This run uses the IHP SG13G2 PDK with a modified .lib file. The gates' delay, capacitance and power values were changed, so the results differ from those of the original IHP SG13G2. The other PDK files (.lef, .gds, wire RC) are unchanged.

### config.mk
export PLATFORM = ihp-sg13g2
export DESIGN_NAME = regfile_scoreboard
export DESIGN_NICKNAME = d
export VERILOG_FILES = /design/src/rtl/regfile_scoreboard.sv
export SDC_FILE = /design/constraint.sdc
export NUM_CORES = 1
export LEC_CHECK = 0
export ABC_CLOCK_PERIOD_IN_PS = 2900
export BUFFER_PORTS_ARGS = -buffer_cell sg13g2_buf_4
export CAP_MARGIN = 20
export CORE_MARGIN = 20
export CORE_UTILIZATION = 62
export CTS_CLUSTER_SIZE = 6
export DETAILED_ROUTE_END_ITERATION = 16
export LIB_FILES = /design/modified/sg13g2_stdcell_typ_1p20V_25C.lib
export MAX_ROUTING_LAYER = Metal4
export PLACE_DENSITY = 0.86
export SKIP_CTS_REPAIR_TIMING = 1
export SLEW_MARGIN = 10
export SYNTH_ARGS = -nofsm -noshare
export SYNTH_HDL_FRONTEND = slang
export SYNTH_SLANG_ARGS = --single-unit
export TNS_END_PERCENT = 50
### constraint.sdc
create_clock -name clk -period 2.9 [get_ports clk]
set_clock_uncertainty 0.05 [all_clocks]
set_input_delay 0.145 -clock clk [delete_from_list [all_inputs] [get_ports clk]]
set_output_delay 0.145 -clock clk [all_outputs]
set_load 0.005 [all_outputs]
### src/rtl/regfile_scoreboard.sv
// Register file with writeback bypass and per-register pending-write counters.
// Generates the issue stall for RAW hazards against in-flight writes.
module regfile_scoreboard #(
  parameter int DATA_W     = 16,
  parameter int NUM_REGS   = 16,
  parameter int NUM_RD     = 2,
  parameter int PIPE_DEPTH = 3,
  localparam int AW = $clog2(NUM_REGS),
  localparam int CW = $clog2(PIPE_DEPTH + 1)
) (
  input  logic                     clk,
  input  logic                     rst,
  input  logic                     halt_sys,
  input  logic                     issue_valid,
  input  logic [NUM_RD*AW-1:0]     issue_rd_addr,
  input  logic [NUM_RD-1:0]        issue_rd_used,
  input  logic                     issue_wr_en,
  input  logic [AW-1:0]            issue_wr_addr,
  input  logic                     issue_r0_en,
  output logic                     stall,
  output logic                     issue_fire,
  output logic [NUM_RD*DATA_W-1:0] rd_data,
  input  logic                     wb_en,
  input  logic [AW-1:0]            wb_addr,
  input  logic [DATA_W-1:0]        wb_data,
  input  logic                     wb_r0_en,
  input  logic [DATA_W-1:0]        wb_r0_data,
  input  logic                     wb_kill,
  output logic [NUM_REGS-1:0]      busy_vec,
  output logic                     sb_err
);

  logic [DATA_W-1:0] regs    [NUM_REGS];
  logic [CW-1:0]     cnt     [NUM_REGS];
  logic [CW-1:0]     cnt_nxt [NUM_REGS];

  logic                wr_main;
  logic                wr_r0;
  logic                hazard;
  logic                err_set;
  logic [NUM_REGS-1:0] inc;
  logic [NUM_REGS-1:0] dec;
  logic [NUM_REGS-1:0] wb_hit;
  logic [NUM_REGS-1:0] hz;

  assign wr_main = wb_en & ~wb_kill & ~halt_sys;
  assign wr_r0   = wb_r0_en & ~wb_kill & ~halt_sys;

  // A register hazards unless its last pending write lands this cycle.
  always_comb begin
    wb_hit   = '0;
    hz       = '0;
    busy_vec = '0;
    for (int i = 0; i < NUM_REGS; i++) begin
      wb_hit[i]   = (wr_main & (wb_addr == AW'(i)))
                  | (wr_r0 & (i == 0));
      busy_vec[i] = (cnt[i] != '0);
      hz[i]       = busy_vec[i]
                  & ~((cnt[i] == CW'(1)) & wb_hit[i]);
    end
  end

  always_comb begin
    hazard = 1'b0;
    for (int k = 0; k < NUM_RD; k++) begin
      if (issue_rd_used[k] && hz[issue_rd_addr[k*AW +: AW]])
        hazard = 1'b1;
    end
  end

  assign stall      = halt_sys | (issue_valid & hazard);
  assign issue_fire = issue_valid & ~stall;

  always_comb begin
    rd_data = '0;
    for (int k = 0; k < NUM_RD; k++) begin
      rd_data[k*DATA_W +: DATA_W] = regs[issue_rd_addr[k*AW +: AW]];
      if (wr_main && wb_addr == issue_rd_addr[k*AW +: AW])
        rd_data[k*DATA_W +: DATA_W] = wb_data;
      if (wr_r0 && issue_rd_addr[k*AW +: AW] == '0)
        rd_data[k*DATA_W +: DATA_W] = wb_r0_data;
    end
  end

  // Multiple hits on one register collapse to a single +1 / -1.
  always_comb begin
    err_set = 1'b0;
    inc     = '0;
    dec     = '0;
    for (int i = 0; i < NUM_REGS; i++) begin
      inc[i] = issue_fire
             & ((issue_wr_en & (issue_wr_addr == AW'(i)))
             | (issue_r0_en & (i == 0)));
      dec[i] = (wb_en & (wb_addr == AW'(i)))
             | (wb_r0_en & (i == 0));
      cnt_nxt[i] = cnt[i];
      if (inc[i] && !dec[i]) begin
        if (cnt[i] == CW'(PIPE_DEPTH))
          err_set = 1'b1;
        else
          cnt_nxt[i] = cnt[i] + CW'(1);
      end else if (dec[i] && !inc[i]) begin
        if (cnt[i] == '0)
          err_set = 1'b1;
        else
          cnt_nxt[i] = cnt[i] - CW'(1);
      end
    end
  end

  always_ff @(posedge clk) begin
    if (rst) begin
      sb_err <= 1'b0;
      for (int i = 0; i < NUM_REGS; i++) begin
        regs[i] <= '0;
        cnt[i]  <= '0;
      end
    end else begin
      if (!halt_sys && err_set)
        sb_err <= 1'b1;
      for (int i = 0; i < NUM_REGS; i++) begin
        if (!halt_sys)
          cnt[i] <= cnt_nxt[i];
        if (wr_r0 && i == 0)
          regs[i] <= wb_r0_data;
        else if (wr_main && wb_addr == AW'(i))
          regs[i] <= wb_data;
      end
    end
  end

endmodule

### ihp-sg13g2_excerpts/config.mk
# From ihp-sg13g2/config.mk (excerpt)
# The design's config.mk overrides what is set with ?=.
export DONT_USE_CELLS += \
sg13g2_lgcp_1 \
sg13g2_sighold \
sg13g2_slgcp_1 \
sg13g2_dfrbp_2
export IO_PLACER_V ?= Metal2
export IO_PLACER_H ?= Metal3
export MIN_ROUTING_LAYER    ?= Metal2
export MAX_ROUTING_LAYER    ?= Metal5
### ihp-sg13g2_excerpts/tech.lef
# From ihp-sg13g2/lef/sg13g2_tech.lef (excerpt)
LAYER Metal2
  TYPE ROUTING ;
  DIRECTION VERTICAL ;
  PITCH 0.48 ;
  WIDTH 0.20 ;
END Metal2
LAYER Metal3
  TYPE ROUTING ;
  DIRECTION HORIZONTAL ;
  PITCH 0.42 ;
  WIDTH 0.20 ;
END Metal3
LAYER Metal4
  TYPE ROUTING ;
  DIRECTION VERTICAL ;
  PITCH 0.48 ;
  WIDTH 0.20 ;
END Metal4
LAYER Metal5
  TYPE ROUTING ;
  DIRECTION HORIZONTAL ;
  PITCH 0.42 ;
  WIDTH 0.20 ;
END Metal5
# From ihp-sg13g2/lef/sg13g2_stdcell.lef (excerpt)
SITE CoreSite
  CLASS CORE ;
  SIZE 0.48 BY 3.78 ;
END CoreSite
### ihp-sg13g2_excerpts/setRC.tcl
# From ihp-sg13g2/setRC.tcl (excerpt)
# kohm/um and pF/um, for estimates until the routed wires are extracted.
set_layer_rc -layer Metal2 -resistance 2.53519E-03 -capacitance 1.69121E-04
set_layer_rc -layer Metal3 -resistance 1.54329E-03 -capacitance 1.82832E-04
set_layer_rc -layer Metal4 -resistance 6.31424E-04 -capacitance 1.66454E-04
set_layer_rc -layer Metal5 -resistance 6.84051E-04 -capacitance 8.57431E-05
set_wire_rc -signal -resistance 2.07259E-03 -capacitance 1.73072E-04
set_wire_rc -clock -resistance 2.48603E-03 -capacitance 1.44812E-04
### ihp-sg13g2_excerpts/modified/cells.lib
/* Modified .lib (not the original IHP SG13G2 values) */
/* An excerpt, not the whole library; the values are the modified ones that the flow read. Cells:
   for some kinds of gate, the type with the most instances after synthesis. It also covers part of
   the worst setup path after synthesis. Some of that path's arcs have their delay table, with only
   the index points near the path's slews and loads. Of an arc's conditions, only those that set its
   delay on the path are kept. The other tables are samples, cut to their first index points. Other
   cells, attributes and tables are omitted. */
/* /design/modified/sg13g2_stdcell_typ_1p20V_25C.lib (modified) */
library (sg13g2_stdcell_typ_1p20V_25C) {
  delay_model : table_lookup;
  capacitive_load_unit (1,pf);
  leakage_power_unit : "1pW";
  time_unit : "1ns";
  voltage_unit : "1V";
  nom_voltage : 1.2;
  power_lut_template (POWER_7x7ds1) {
    variable_1 : input_transition_time;
    variable_2 : total_output_net_capacitance;
  }
  lu_table_template (TIMING_DELAY_7x7ds1) {
    variable_1 : input_net_transition;
    variable_2 : total_output_net_capacitance;
  }
  power_lut_template (passive_POWER_7x1ds1) {
    variable_1 : input_transition_time;
  }
  cell (sg13g2_a21oi_1) {
    area : 9.072;
    cell_leakage_power : 152.254;
    pin (Y) {
      direction : "output";
      function : "!((A1*A2)+B1)";
    }
    pin (A1) {
      direction : "input";
      capacitance : 0.00298378;
    }
    pin (A2) {
      direction : "input";
      capacitance : 0.003019;
    }
    pin (B1) {
      direction : "input";
      capacitance : 0.00284951;
    }
  }
  cell (sg13g2_a221oi_1) {
    area : 14.5152;
    pin (Y) {
      direction : "output";
      function : "!((A1*A2)+(B1*B2)+C1)";
      timing () {
        related_pin : "A2";
        timing_sense : negative_unate;
        timing_type : combinational;
        when : "(A1 * B1 * !B2 * !C1)";
        cell_rise (TIMING_DELAY_7x7ds1) {
          index_1 ("0.0186, 0.0966");
          index_2 ("0.001, 0.0234, 0.039");
          values ( \
            "0.123366, 0.33101, 0.473729", \
            "0.154844, 0.363795, 0.50673" \
          );
        }
      }
    }
    pin (A1) {
      direction : "input";
      capacitance : 0.00293688;
    }
    pin (A2) {
      direction : "input";
      capacitance : 0.00297245;
    }
    pin (B1) {
      direction : "input";
      capacitance : 0.00289528;
    }
    pin (B2) {
      direction : "input";
      capacitance : 0.00299038;
    }
    pin (C1) {
      direction : "input";
      capacitance : 0.00282734;
    }
  }
  cell (sg13g2_and2_1) {
    area : 9.072;
    cell_leakage_power : 207.791;
    pin (X) {
      direction : "output";
      function : "(A*B)";
    }
    pin (A) {
      direction : "input";
      capacitance : 0.0022883;
    }
    pin (B) {
      direction : "input";
      capacitance : 0.00228251;
    }
  }
  cell (sg13g2_and4_1) {
    area : 14.5152;
    pin (X) {
      direction : "output";
      function : "(A*B*C*D)";
      timing () {
        related_pin : "B";
        timing_sense : positive_unate;
        timing_type : combinational;
        cell_rise (TIMING_DELAY_7x7ds1) {
          index_1 ("0.0186, 0.0966, 0.174");
          index_2 ("0.001, 0.0234, 0.039");
          values ( \
            "0.151824, 0.250848, 0.304358", \
            "0.186885, 0.286249, 0.34032", \
            "0.214866, 0.315969, 0.37026" \
          );
        }
      }
    }
    pin (A) {
      direction : "input";
      capacitance : 0.00213279;
    }
    pin (B) {
      direction : "input";
      capacitance : 0.00224621;
    }
    pin (C) {
      direction : "input";
      capacitance : 0.00224207;
    }
    pin (D) {
      direction : "input";
      capacitance : 0.00224924;
    }
  }
  cell (sg13g2_buf_1) {
    area : 7.2576;
    cell_leakage_power : 81.6346;
    pin (X) {
      direction : "output";
      function : "A";
    }
    pin (A) {
      direction : "input";
      capacitance : 0.00210495;
    }
  }
  cell (sg13g2_buf_16) {
    area : 45.36;
    pin (X) {
      direction : "output";
      function : "A";
      timing () {
        related_pin : "A";
        timing_sense : positive_unate;
        timing_type : combinational;
        cell_fall (TIMING_DELAY_7x7ds1) {
          index_1 ("0.0186, 0.0966, 0.174");
          index_2 ("0.001, 0.3744");
          values ( \
            "0.0801661, 0.164541", \
            "0.127199, 0.213218", \
            "0.158427, 0.247039" \
          );
        }
      }
    }
    pin (A) {
      direction : "input";
      capacitance : 0.0158564;
    }
  }
  cell (sg13g2_dfrbpq_1) {
    area : 48.9888;
    cell_leakage_power : 408.413;
    pin (Q) {
      direction : "output";
      function : "IQ";
      timing () {
        related_pin : "CLK";
        timing_sense : non_unate;
        timing_type : rising_edge;
        cell_rise (TIMING_DELAY_7x7ds1) {
          index_1 ("0.0186, 0.0966");
          index_2 ("0.001, 0.0234");
          values ( \
            "0.173506, 0.245927", \
            "0.21521, 0.288269" \
          );
        }
      }
    }
    pin (CLK) {
      direction : "input";
      capacitance : 0.00243732;
      internal_power () {
        rise_power (passive_POWER_7x1ds1) {
          index_1 ("0.0186, 0.0966");
          values ( \
            "0.0115991, 0.0111935" \
          );
        }
      }
    }
    pin (D) {
      direction : "input";
      capacitance : 0.00124927;
    }
    pin (RESET_B) {
      direction : "input";
      capacitance : 0.00447626;
    }
    ff (IQ,IQN) {
      clear : "RESET_B'";
      clocked_on : "CLK";
      next_state : "D";
    }
  }
  cell (sg13g2_inv_1) {
    area : 5.4432;
    cell_leakage_power : 80.0141;
    pin (Y) {
      direction : "output";
      function : "!(A)";
      timing () {
        related_pin : "A";
        timing_sense : negative_unate;
        timing_type : combinational;
        cell_rise (TIMING_DELAY_7x7ds1) {
          index_1 ("0.0186, 0.0966");
          index_2 ("0.001, 0.0234, 0.039");
          values ( \
            "0.0207703, 0.0857459, 0.129418", \
            "0.0402317, 0.128653, 0.174065" \
          );
        }
      }
    }
    pin (A) {
      direction : "input";
      capacitance : 0.00298215;
    }
  }
  cell (sg13g2_mux4_1) {
    area : 38.1024;
    cell_leakage_power : 353.381;
    pin (X) {
      direction : "output";
      function : "(A0*(!S0*!S1))+(A1*(S0*!S1))+(A2*(!S0*S1))+(A3*(S0*S1))";
      timing () {
        related_pin : "A0";
        timing_sense : positive_unate;
        timing_type : combinational;
        cell_rise (TIMING_DELAY_7x7ds1) {
          index_1 ("0.0186, 0.0966, 0.174");
          index_2 ("0.001, 0.0234");
          values ( \
            "0.137493, 0.217175", \
            "0.170446, 0.250263", \
            "0.198003, 0.278768" \
          );
        }
      }
      internal_power () {
        related_pin : "S1";
        rise_power (POWER_7x7ds1) {
          index_1 ("0.0186, 0.0966");
          index_2 ("0.001, 0.0234");
          values ( \
            "0.006321, 0.00657532", \
            "0.00657039, 0.00687843" \
          );
        }
      }
    }
    pin (A0) {
      direction : "input";
      capacitance : 0.00283805;
    }
    pin (A1) {
      direction : "input";
      capacitance : 0.00281493;
    }
    pin (A2) {
      direction : "input";
      capacitance : 0.00283667;
    }
    pin (A3) {
      direction : "input";
      capacitance : 0.00289967;
    }
    pin (S0) {
      direction : "input";
      capacitance : 0.00841376;
    }
    pin (S1) {
      direction : "input";
      capacitance : 0.00511841;
    }
  }
  cell (sg13g2_nand2_1) {
    area : 7.2576;
    cell_leakage_power : 86.9328;
    pin (Y) {
      direction : "output";
      function : "!(A*B)";
      internal_power () {
        related_pin : "B";
        rise_power (POWER_7x7ds1) {
          index_1 ("0.0186, 0.0966");
          index_2 ("0.001, 0.0234, 0.039");
          values ( \
            "0.00235932, 0.00253777, 0.00250792", \
            "0.00217481, 0.00237313, 0.00237941" \
          );
        }
      }
    }
    pin (A) {
      direction : "input";
      capacitance : 0.00271277;
    }
    pin (B) {
      direction : "input";
      capacitance : 0.00279943;
    }
  }
  cell (sg13g2_nand3_1) {
    area : 9.072;
    pin (Y) {
      direction : "output";
      function : "!(A*B*C)";
      timing () {
        related_pin : "B";
        timing_sense : negative_unate;
        timing_type : combinational;
        cell_fall (TIMING_DELAY_7x7ds1) {
          index_1 ("0.0186, 0.0966");
          index_2 ("0.001, 0.0234, 0.039");
          values ( \
            "0.0698424, 0.247122, 0.368954", \
            "0.103884, 0.292215, 0.414661" \
          );
        }
      }
    }
    pin (A) {
      direction : "input";
      capacitance : 0.00270698;
    }
    pin (B) {
      direction : "input";
      capacitance : 0.00282892;
    }
    pin (C) {
      direction : "input";
      capacitance : 0.00280042;
    }
  }
  cell (sg13g2_nor2_1) {
    area : 7.2576;
    cell_leakage_power : 107.801;
    pin (Y) {
      direction : "output";
      function : "!(A+B)";
    }
    pin (A) {
      direction : "input";
      capacitance : 0.00246295;
    }
    pin (B) {
      direction : "input";
      capacitance : 0.00236444;
    }
  }
  cell (sg13g2_nor4_1) {
    area : 10.8864;
    pin (Y) {
      direction : "output";
      function : "!(A+B+C+D)";
      timing () {
        related_pin : "D";
        timing_sense : negative_unate;
        timing_type : combinational;
        cell_fall (TIMING_DELAY_7x7ds1) {
          index_1 ("0.0186, 0.0966");
          index_2 ("0.001, 0.0234, 0.039");
          values ( \
            "0.0216352, 0.0652239, 0.094673", \
            "0.0434714, 0.105003, 0.136773" \
          );
        }
      }
    }
    pin (A) {
      direction : "input";
      capacitance : 0.00241927;
    }
    pin (B) {
      direction : "input";
      capacitance : 0.00243243;
    }
    pin (C) {
      direction : "input";
      capacitance : 0.00240759;
    }
    pin (D) {
      direction : "input";
      capacitance : 0.0022944;
    }
  }
  cell (sg13g2_o21ai_1) {
    area : 9.072;
    cell_leakage_power : 143.103;
    pin (Y) {
      direction : "output";
      function : "!((A1+A2)*B1)";
      timing () {
        related_pin : "A2";
        timing_sense : negative_unate;
        timing_type : combinational;
        cell_fall (TIMING_DELAY_7x7ds1) {
          index_1 ("0.0966, 0.174");
          index_2 ("0.001, 0.0234");
          values ( \
            "0.0656939, 0.177178", \
            "0.0790349, 0.207535" \
          );
        }
      }
    }
    pin (A1) {
      direction : "input";
      capacitance : 0.0030344;
    }
    pin (A2) {
      direction : "input";
      capacitance : 0.00300654;
    }
    pin (B1) {
      direction : "input";
      capacitance : 0.00288867;
    }
  }
  cell (sg13g2_or2_1) {
    area : 9.072;
    cell_leakage_power : 136.725;
    pin (X) {
      direction : "output";
      function : "(A+B)";
    }
    pin (A) {
      direction : "input";
      capacitance : 0.00182687;
    }
    pin (B) {
      direction : "input";
      capacitance : 0.00169987;
    }
  }
  cell (sg13g2_or4_1) {
    area : 14.5152;
    pin (X) {
      direction : "output";
      function : "(A+B+C+D)";
      timing () {
        related_pin : "A";
        timing_sense : positive_unate;
        timing_type : combinational;
        cell_fall (TIMING_DELAY_7x7ds1) {
          index_1 ("0.0186, 0.0966");
          index_2 ("0.001, 0.0234, 0.039");
          values ( \
            "0.225453, 0.330683, 0.38037", \
            "0.257137, 0.362342, 0.412898" \
          );
        }
      }
    }
    pin (A) {
      direction : "input";
      capacitance : 0.00191501;
    }
    pin (B) {
      direction : "input";
      capacitance : 0.00184789;
    }
    pin (C) {
      direction : "input";
      capacitance : 0.00182365;
    }
    pin (D) {
      direction : "input";
      capacitance : 0.00176289;
    }
  }
  cell (sg13g2_tiehi) {
    area : 7.2576;
    cell_leakage_power : 72.002;
    pin (L_HI) {
      direction : "output";
      function : "1";
    }
  }
  cell (sg13g2_xor2_1) {
    area : 14.5152;
    cell_leakage_power : 249.503;
    pin (X) {
      direction : "output";
      function : "(A^B)";
      timing () {
        related_pin : "A";
        timing_sense : non_unate;
        timing_type : combinational;
        cell_rise (TIMING_DELAY_7x7ds1) {
          index_1 ("0.0186, 0.0966, 0.174");
          index_2 ("0.001, 0.0234");
          values ( \
            "0.0522663, 0.169694", \
            "0.0777322, 0.199153", \
            "0.0933165, 0.223951" \
          );
        }
      }
    }
    pin (A) {
      direction : "input";
      capacitance : 0.00540055;
    }
    pin (B) {
      direction : "input";
      capacitance : 0.00482747;
    }
  }
}
Results with the modified .lib:
The excerpt's cells in the synthesized netlist.
Cells by type: nand2_1 (number 594, total area 4311.0 um^2); a21oi_1 (number 375, total area 3402.0 um^2); dfrbpq_1 (number 289, total area 14157.8 um^2); buf_1 (number 239, total area 1734.6 um^2); nor2_1 (number 158, total area 1146.7 um^2); mux4_1 (number 130, total area 4953.3 um^2); o21ai_1 (number 73, total area 662.3 um^2); nand3_1 (number 50, total area 453.6 um^2); or2_1 (number 35, total area 317.5 um^2); inv_1 (number 22, total area 119.8 um^2); a221oi_1 (number 14, total area 203.2 um^2); nor4_1 (number 11, total area 119.8 um^2); and2_1 (number 10, total area 90.7 um^2); xor2_1 (number 6, total area 87.1 um^2); or4_1 (number 4, total area 58.1 um^2); and4_1 (number 2, total area 29.0 um^2); buf_16 (number 1, total area 45.4 um^2); tiehi (number 1, total area 7.3 um^2); types not in the excerpt (19) (number 312, total area 3822.2 um^2); total (number 2326, total area 35721.2 um^2).

Worst setup path after synthesis, arc by arc. Ideal clock, no wire load.

Kind: input to register. Input arrival: 0.1450 ns.

Arcs: buf_16 (pins A->X, transitions fall->fall, slew at the input 0.0000 ns, load 0.0257 pF, arc delay 0.0745 ns); or4_1 (pins A->X, transitions fall->fall, slew at the input 0.0256 ns, load 0.0033 pF, arc delay 0.2391 ns); buf_4 (pins A->X, transitions fall->fall, slew at the input 0.0520 ns, load 0.0165 pF, arc delay 0.1134 ns); or2_1 (pins A->X, transitions fall->fall, slew at the input 0.0365 ns, load 0.0033 pF, arc delay 0.1284 ns); buf_4 (pins A->X, transitions fall->fall, slew at the input 0.0358 ns, load 0.0204 pF, arc delay 0.1070 ns); and2_1 (pins B->X, transitions fall->fall, slew at the input 0.0395 ns, load 0.0029 pF, arc delay 0.0904 ns); a221oi_1 (pins A2->Y, transitions fall->rise, slew at the input 0.0263 ns, load 0.0032 pF, arc delay 0.1467 ns); o21ai_1 (pins A2->Y, transitions rise->fall, slew at the input 0.1149 ns, load 0.0050 pF, arc delay 0.0892 ns); nand3_1 (pins B->Y, transitions fall->rise, slew at the input 0.0614 ns, load 0.0081 pF, arc delay 0.0885 ns); buf_8 (pins A->X, transitions rise->rise, slew at the input 0.0746 ns, load 0.0175 pF, arc delay 0.1137 ns); nand3_1 (pins B->Y, transitions rise->fall, slew at the input 0.0317 ns, load 0.0033 pF, arc delay 0.0939 ns); buf_4 (pins A->X, transitions fall->fall, slew at the input 0.0770 ns, load 0.0179 pF, arc delay 0.1299 ns); nor2_1 (pins B->Y, transitions fall->rise, slew at the input 0.0388 ns, load 0.0036 pF, arc delay 0.0485 ns); buf_4 (pins A->X, transitions rise->rise, slew at the input 0.0459 ns, load 0.0249 pF, arc delay 0.1335 ns); and4_1 (pins B->X, transitions rise->rise, slew at the input 0.0544 ns, load 0.0024 pF, arc delay 0.1740 ns); nor4_1 (pins D->Y, transitions rise->fall, slew at the input 0.0457 ns, load 0.0029 pF, arc delay 0.0335 ns); a221oi_1 (pins B1->Y, transitions fall->rise, slew at the input 0.0322 ns, load 0.0012 pF, arc delay 0.1063 ns).

Data arrival time: 2.0555 ns. Data required time: 2.6956 ns. Setup slack: 0.6401 ns.

Results with the modified .lib:
==> run metrics <==
status=finished, final reports clean; GR Util All Layers=about 22%; post-synth top area share=39.6%; Num CTS Buffers=58; DP HPWL=71100 microns; CP endpoint kind=primary output; Cell Rows=62; synthesized cell area=roughly 36000 sq um; worst setup path start=wb_addr[1]; fin. max-slew vios=0; most frequent cells after synthesis=594 x nand2_1, 375 x a21oi_1, 289 x dfrbpq_1; Reg2Reg Depth=11; Critical Path End=issue_fire; worst skew pair latency=approximately 440 ps; first-pass GRT wire length=between 100000 and 150000 microns; relative slew slack=71.7%; grt ovf=0; CTS tree=built; CTS sink count=between 200 and 300; PwrDens=about 250 nW/um^2; Clock Tree Root=buf_8; DRT iter0 DRCs=2220; Req. time, crit path=approximately 2700 ps; antenna violations before repair=0; Ys Warns=1; vias in the first global route=between 15000 and 20000; HP Class=input port to flip-flop; RSZ-0062 raised after global routing=no; CP max FO=8; PortBufs=109; Synth Register Bits=289; sequential area share after synthesis=39.6%; maxcap violations=0; Leakage=about 1300 nW; Main synth FF type=dfrbpq_1; GPL Wtd Cong=0.745; pre-CTS setup slack=194 ps; Synth Instances=2326; layout cell share with drive strength beyond 1=6.84%; Horiz. Die Dim=~280 microns; Ports=110; WL/cell=35.0 microns; # DRC=0; CP Launch Type=input port; internal power=8.57 mW; Area Overhead vs Synth=18.0%; CP Class=input port to primary output; Final min period=2670 ps; NetSw=1.79 mW; Final WS setup=226 ps; Core ar.=approximately 56000 sq um; tapcell count=0; die height=between 200 and 300 microns; via count=20400; Worst-path clk slew=30 ps; setup TNS=0 ps; hold depth=4; post-route core utilization=75.1%; Die Area=78400 sq um; top cells by area, synth=dfrbpq_1 40%, mux4_1 14%, nand2_1 12%, a21oi_1 9.5%, buf_1 4.9%; cell taking the most area after synthesis=dfrbpq_1; Least-Margin Pin Slew=slightly above 700 ps; Initial Util=63.6%; largest net degree at the start of global routing=9; post-DR vias/cell=7.26; # setup viols final=0; RR Endpoint=sb_err; Max IR drop VDD=5660 uV; Tcrit/Tclk final=between 90% and 100%; endpoints failing hold=0; Final #Nets=2858; most common cell in the netlist=nand2_1; Clk network pwr share=37.3%; # H-tree levels=3; internal reg-to-reg setup slack=about 520 ps; Clock Tree Buf Depth=3; number of diodes=0; Sequential Power Share=55.1%; Fmax=374 MHz; pins over their fanout limit=0; Reg2Reg Launch Point=cnt[1][3]; first-pass iteration count of the detailed router=7; Switching Fraction=17.3%; post-route ant nets=0; Logic pwr share=7.5%; Final Routed Wirelength=98100 microns; Synth cell types=37; crit path DAT=2480 ps; Avg Cell Area, Syn=15.4 sq um
==> power groups by stage <==
stage / Clock (mW) / Combinational [mW] / Sequential, mW
2_1_floorplan: 0 / 0.514 / 5.76
6_report: 3.87 / 0.781 / 5.71
3_5_place_dp: 0 / 0.722 / 5.77
3_3_place_gp: 0 / 0.709 / 5.77
5_1_grt: 4.01 / 0.824 / 5.71
4_1_cts: 3.84 / 0.732 / 5.71
==> flip-flops by register name, indices dropped and copies added, names as in the netlist <==
| signal | count |
|---|---|
| sb_err | 1 |
| regs | 256 |
| cnt | 32 |
==> critical path, stage by stage <==
cell and delay, ps:
buf_4 100, buf_1 220, and2_1 220, nand4_1 290
a21o_1 210, a221oi_1 150, o21ai_1 130, nand3_1 200
nand2_1 410, a21o_1 220, nor2_1 60, buf_4 120
==> stage by stage <==
| stage | hold WS [ps] | total power, mW | instances | area, sq um |
|---|---|---|---|---|
| after floorplan | 248 | 6.28 | 2614 | 37800 |
| after global placement | 267 | 6.48 | 2715 | 39000 |
| after detailed placement | 272 | 6.49 | 2715 | 39000 |
| after CTS | -154 | 10.3 | 2782 | 41800 |
| after global routing | 6.48 | 10.5 | 2806 | 42200 |
| final | 38.1 | 10.4 | 2806 | 42200 |
==> worst min path at each step <==
stage | start | to
floorplan | regs[0][0] | regs[0][0]
global placement | regs[0][10] | regs[0][10]
detailed placement | regs[0][10] | regs[0][10]
CTS | rst | cnt[0][1]
global route | wb_r0_data[2] | regs[0][2]
finish | wb_r0_data[2] | regs[0][2]
==> routing by layer <==
| metal | up-vias | wire length [microns] | track usage (%) |
|---|---|---|---|
| Metal3 | 1875 | 38800 | 22.2 |
| Metal1 | 9013 | - | - |
| Metal5 | - | 0 | - |
| Metal4 | 0 | 14500 | 3.30 |
| Metal2 | 9477 | 44800 | 40.3 |
==> logic make-up (layout without fill, tap and decap cells) <==
logic type	after synthesis	after routing	synth area share, %
AOI/OAI and AO/OA	489	489	12.8
xor gates and xnor gates	8	8	0.325
buffers and inverters	324	516	7.48
DFF	289	289	39.6
muxes	193	193	17.1
other	1	289	0.0203
and+or+nand+nor	1022	1022	22.7
==> cell type report <==
| cell class | count | area [sq um] |
|---|---|---|
| tie | 289 | 2100 |
| inverter | 22 | 120 |
| clock inverter | 1 | 10.9 |
| fill | 2277 | 14000 |
| sequential | 289 | 14200 |
| clock buffer | 66 | 2760 |
| multi-input combinational | 1712 | 18900 |
| timing repair buffer | 427 | 4140 |
==> cells in the final DEF (no fill, tap or decap), types with 3 or more instances in the layout <==
cell type / n
a21o_1: 8
a21oi_1: 375
a221oi_1: 14
a22oi_1: 19
and2_1: 10
and3_1: 3
buf_1: 285
buf_16: 56
buf_2: 8
buf_4: 111
buf_8: 9
dfrbpq_1: 289
dlygate4sd3_1: 24
inv_1: 22
mux2_1: 63
mux4_1: 130
nand2_1: 594
nand2b_1: 29
nand3_1: 50
nand3b_1: 3
nand4_1: 21
nor2_1: 158
nor2b_1: 29
nor3_1: 58
nor4_1: 11
o21ai_1: 73
or2_1: 35
or3_1: 8
or4_1: 4
tiehi: 289
xor2_1: 6
Power figures use the tool's default switching activity.
